File: src/rtl/led_fader_if.sv
// LED fader bus: processor LED pattern in, PWM drive and fade status out.
`timescale 1ns/1ps
interface led_fader_if #(parameter int NUM_LEDS = 8);
  logic [NUM_LEDS-1:0] led_in;
  logic [NUM_LEDS-1:0] led_out;
  logic [NUM_LEDS-1:0] fading;

  modport master (output led_in, input led_out, input fading);
  modport slave  (input led_in, output led_out, output fading);
endinterface

File: src/rtl/led_fader.sv
// LED afterglow: full brightness while driven, then a 15-level PWM fade-out
// stepping once per prescaler tick after the processor releases the LED.
`timescale 1ns/1ps
module led_fader_lane (
  input  logic       clk,
  input  logic       reset,
  input  logic       led_q,
  input  logic       tick,
  input  logic [3:0] pwm,
  output logic       led_out,
  output logic       fading
);
  logic [3:0] lvl;

  // Level: set to full while driven (set beats tick), else decay on tick, saturating at 0.
  always_ff @(posedge clk or posedge reset) begin
    if (reset)                     lvl <= 4'd0;
    else if (led_q)                lvl <= 4'd15;
    else if (tick && lvl != 4'd0)  lvl <= lvl - 4'd1;
  end

  // Registered PWM compare and fade status from the current level.
  always_ff @(posedge clk or posedge reset) begin
    if (reset) begin
      led_out <= 1'b0;
      fading  <= 1'b0;
    end else begin
      led_out <= (pwm < lvl);
      fading  <= !led_q && (lvl != 4'd0);
    end
  end
endmodule

module led_fader #(
  parameter int NUM_LEDS = 8,
  parameter int STEP_DIV = 1024
) (
  input  logic         clk,
  input  logic         reset,
  led_fader_if.slave   bus
);
  localparam int DIV_W = (STEP_DIV > 1) ? $clog2(STEP_DIV) : 1;

  logic [NUM_LEDS-1:0] led_q;
  logic [DIV_W-1:0]    div;
  logic [3:0]          pwm;
  logic                tick;
  logic [NUM_LEDS-1:0] led_out_w;
  logic [NUM_LEDS-1:0] fading_w;

  // Same-clock source, so one register stage is enough.
  always_ff @(posedge clk or posedge reset) begin
    if (reset) led_q <= '0;
    else       led_q <= bus.led_in;
  end

  assign tick = (div == DIV_W'(STEP_DIV - 1));

  // Fade-step prescaler, wraps at STEP_DIV-1 (stays 0 when STEP_DIV is 1).
  always_ff @(posedge clk or posedge reset) begin
    if (reset)     div <= '0;
    else if (tick) div <= '0;
    else           div <= div + 1'b1;
  end

  // Free-running 15-cycle PWM period so level 15 is fully on.
  always_ff @(posedge clk or posedge reset) begin
    if (reset)              pwm <= 4'd0;
    else if (pwm == 4'd14)  pwm <= 4'd0;
    else                    pwm <= pwm + 4'd1;
  end

  for (genvar i = 0; i < NUM_LEDS; i++) begin : g_lane
    led_fader_lane u_lane (
      .clk     (clk),
      .reset   (reset),
      .led_q   (led_q[i]),
      .tick    (tick),
      .pwm     (pwm),
      .led_out (led_out_w[i]),
      .fading  (fading_w[i])
    );
  end

  assign bus.led_out = led_out_w;
  assign bus.fading  = fading_w;
endmodule

File: src/flat_wrapper.sv
// flat-port wrapper written by rule: the top's interface ports become plain ports
module led_fader_flat 
#(
  parameter int NUM_LEDS = 8,
  parameter int STEP_DIV = 1024
)
  (clk, reset, bus_led_in, bus_led_out, bus_fading);
  led_fader_if #(.NUM_LEDS(NUM_LEDS)) bus_i ();
  input  logic clk;
  input  logic reset;
  input wire logic [$bits(bus_i.led_in)-1:0] bus_led_in;
  output wire logic [$bits(bus_i.led_out)-1:0] bus_led_out;
  output wire logic [$bits(bus_i.fading)-1:0] bus_fading;
  assign bus_i.led_in = bus_led_in;
  assign bus_led_out = bus_i.led_out;
  assign bus_fading = bus_i.fading;
  led_fader #(.NUM_LEDS(NUM_LEDS), .STEP_DIV(STEP_DIV)) u_core (.clk(clk), .reset(reset), .bus(bus_i));
endmodule
File: config.mk
export PLATFORM = ihp-sg13g2
export DESIGN_NAME = led_fader_flat
export DESIGN_NICKNAME = d
export VERILOG_FILES = /design/src/rtl/led_fader_if.sv /design/src/rtl/led_fader.sv /design/src/flat_wrapper.sv
export SDC_FILE = /design/constraint.sdc
export NUM_CORES = 1
export LEC_CHECK = 0
export CAP_MARGIN = 20
export CORE_UTILIZATION = 37
export CTS_CLUSTER_DIAMETER = 50
export DETAILED_ROUTE_END_ITERATION = 7
export DONT_BUFFER_PORTS = 1
export SLEW_MARGIN = 20
export SYNTH_ARGS = -nofsm -noshare
export SYNTH_HDL_FRONTEND = slang
export SYNTH_SLANG_ARGS = --single-unit
File: constraint.sdc
create_clock -name clk -period 2.31 [get_ports clk]
set_input_delay 0.231 -clock clk [delete_from_list [all_inputs] [get_ports clk]]
set_output_delay 0.231 -clock clk [all_outputs]
set_load 0.02 [all_outputs]
==> impl_metrics.env <==
export IMPL_synth_cells=339
export IMPL_area_delta_synth_final_pct=7.82
export IMPL_yosysTopAreaCellShare_pct=56.6
export IMPL_vias_per_cell=6.65
export IMPL_fin_setup_tns_ps=0
export IMPL_antennaDiodeCount=0
export IMPL_rows=33
export IMPL_final_cell_area_sq_um=6530
export IMPL_path_class="flip-flop to flip-flop"
export IMPL_finalNonFillerCells=372
export IMPL_fillers=957
export IMPL_core_area_sq_um=15900
export IMPL_cp_data_arrival_time_ps=1770
export IMPL_place_area_sq_um=5950
export IMPL_hp_class="input port to async pin"
export IMPL_power_mw=2.44
export IMPL_dpl_cell_count=337
export IMPL_hold_viol=0
export IMPL_path_max_fanout=8
export IMPL_yosysSeqAreaShare_pct=56.6
export IMPL_reg2reg_to="u_core.g_lane[1].u_lane.lvl[3]"
export IMPL_netlist_top_cell_by_area="dfrbpq_1"
export IMPL_gp_congestion=0.455
export IMPL_drive_gt1_share_pct=4.84
export IMPL_synth_area_leaders="dfrbpq_1 57%, a21o_1 3.8%, a221oi_1 3.4%, a21oi_1 3.1%, buf_1 2.8%"
export IMPL_cts_buffers=17
export IMPL_die_h_microns=163
export IMPL_antenna_found_initial=0
export IMPL_required_ps=2530
export IMPL_cp_slowest_cell="and4_1"
export IMPL_taps=0
export IMPL_r2r_start="u_core.div[0]"
export IMPL_syn_avg_cell_area_sq_um=17.9
export IMPL_initial_utilization_pct=38.0
export IMPL_chipWidth_microns=163
export IMPL_status="complete, but fails checks"
export IMPL_drtAntennaViolNets=0
export IMPL_ff2ff_setup_slack_ps=760
export IMPL_cts_resized=0
export IMPL_drv_fanout=1
export IMPL_yosysMostFrequentCell="dfrbpq_1"
export IMPL_port_buffers=0
export IMPL_fin_crit_ps=1550
export IMPL_cap_violations=0
export IMPL_clock_skew_ps=3.77
export IMPL_ys_warnings_count=1
export IMPL_drt_iter0_markers=154
export IMPL_layout_worst_path_cycle_share_pct=67.1
export IMPL_drt_pass1_iter_count=4
export IMPL_regArea_sq_um=3430
export IMPL_fin_hold_ws_ps=155
export IMPL_fin_nets=374
export IMPL_vias=2472
export IMPL_path_clk_slew_ps=30
export IMPL_syn_area_sq_um=6060
export IMPL_grt_max_degree=17
export IMPL_ys_types=27
export IMPL_critPathMaxStageDelay_ps=280
export IMPL_r2r_cells=6
export IMPL_gr_total_overflow=0
export IMPL_critPathLaunchType="flip-flop"
export IMPL_end_kind="flip-flop"
export IMPL_multi_input_area_sq_um=2200
export IMPL_tritoncts="built"
export IMPL_post_route_util_pct=41.0
export IMPL_clkSinkCount=70
export IMPL_worst_slack_ps=760
export IMPL_grt_pass1_vias=2467
export IMPL_ios=26
export IMPL_hpwl_microns=6730
export IMPL_grt_first_pass_wirelength_microns=15600
export IMPL_max_freq_mhz=645
export IMPL_ys_top_cells_by_count="70 x dfrbpq_1, 23 x buf_1, 23 x nor2_1"
export IMPL_violations="max-fanout violations"
export IMPL_clk_path_buf_depth=2
export IMPL_dp_slack_ps=791
export IMPL_path_cells="and4_1 > and4_1 > buf_1 > buf_1 > nand3_1 > a21o_1"
export IMPL_drc=0
export IMPL_ir_drop_v=0.00354
export IMPL_track_usage_pct=5.20
export IMPL_synthFlopType="dfrbpq_1"
export IMPL_die_area_sq_um=26600
export IMPL_drv_slew=0
export IMPL_cts_root_buffer="buf_4"
export IMPL_p_leak_nw=623
export IMPL_slew_headroom_pct=81.7
export IMPL_wirelength_microns=9360
export IMPL_synth_fp_nets=349
export IMPL_tightest_slew_ps=460
export IMPL_wl_per_cell_microns=25.1
export IMPL_synth_seq_cells=70
export IMPL_cts_htree_levels=4
export IMPL_rsz0062_at_grt="false"
export IMPL_power_density_nw_per_um2=374
export IMPL_setup_viol_count_final=0
export IMPL_clock_latency_ps=340
[registers in the layout, summed over array words and instances (netlist names)]
register / cells
u_core.div: 10
u_core.g_lane.u_lane.fading: 8
u_core.g_lane.u_lane.led_out: 8
u_core.g_lane.u_lane.lvl: 32
u_core.led_q: 8
u_core.pwm: 4
[worst max path at each step]
| stage | start | to |
|---|---|---|
| finish | u_core.div[0] | u_core.g_lane[1].u_lane.lvl[3] |
| global route | u_core.div[0] | u_core.g_lane[1].u_lane.lvl[3] |
| CTS | u_core.div[0] | u_core.g_lane[2].u_lane.lvl[1] |
| detailed placement | u_core.div[0] | u_core.g_lane[2].u_lane.lvl[3] |
| global placement | u_core.div[0] | u_core.g_lane[2].u_lane.lvl[0] |
| floorplan | reset | u_core.div[0] |
[cells in the final DEF (no fill, tap or decap)]
| master | count |
|---|---|
| dfrbpq_1 | 70 |
| inv_1 | 30 |
| buf_1 | 29 |
| nor2_1 | 23 |
| a21oi_1 | 21 |
| nor3_1 | 18 |
| nor2b_1 | 18 |
| a21o_1 | 18 |
| buf_8 | 16 |
| o21ai_1 | 15 |
| a221oi_1 | 14 |
| nand2_1 | 13 |
| nand2b_1 | 13 |
| and2_1 | 11 |
| nand3_1 | 11 |
| nand4_1 | 8 |
| or3_1 | 8 |
| dlygate4sd3_1 | 8 |
| nand3b_1 | 6 |
| xnor2_1 | 5 |
| xor2_1 | 4 |
| nor4_1 | 3 |
| and4_1 | 2 |
| and3_1 | 2 |
| a22oi_1 | 2 |
| or4_1 | 2 |
| buf_4 | 1 |
| buf_2 | 1 |
[layout make-up]
type / instances / area share, %
Inverter: 20 / 1.67
Clock buffer: 17 / 6.00
Timing Repair Buffer: 38 / 5.36
Multi-Input combinational cell: 217 / 33.6
Sequential cell: 70 / 52.5
Clock inverter: 10 / 0.833
[per-layer routing]
layer,global-route usage (%),up-vias,wire length [microns]
Metal1,-,1282,-
Metal2,13.9,1146,5280
Metal3,7.61,42,3910
Metal4,0,2,162
Metal5,0,-,4
[where the power goes]
part / total (mW) / switching [mW] / internal [mW]
clock: 0.865 / 0.330 / 0.535
sequential: 1.54 / 0.0111 / 1.53
combinational: 0.0327 / 0.0190 / 0.0136
total: 2.44 / 0.360 / 2.08
[what timing repair did]
| item | in CTS | in global routing |
|---|---|---|
| setup buffers | 0 | 0 |
| hold endpoints to repair | 8 | 0 |
| endpoints found under the setup margin | 0 | 0 |
| hold buffers | 8 | 0 |
[critical path: cells and delay by family (launching register included)]
family | cells | cell delay (ps)
flip-flops | 1 | 230
buffers and inverters | 2 | 430
AO/OA/AOI/OAI | 1 | 130
AND/OR/NAND/NOR | 3 | 650
[kinds of logic (layout without fill, tap and decap cells)]
family	count (synthesis)	after routing	share of synthesized area, %
xor gates and xnor gates	9	9	2.16
and+or+nand+nor	138	138	21.2
buffers and inverters	52	85	7.13
AOI/OAI and AO/OA	70	70	12.9
DFF	70	70	56.6
Note: power is estimated with default switching activity, not from simulation.
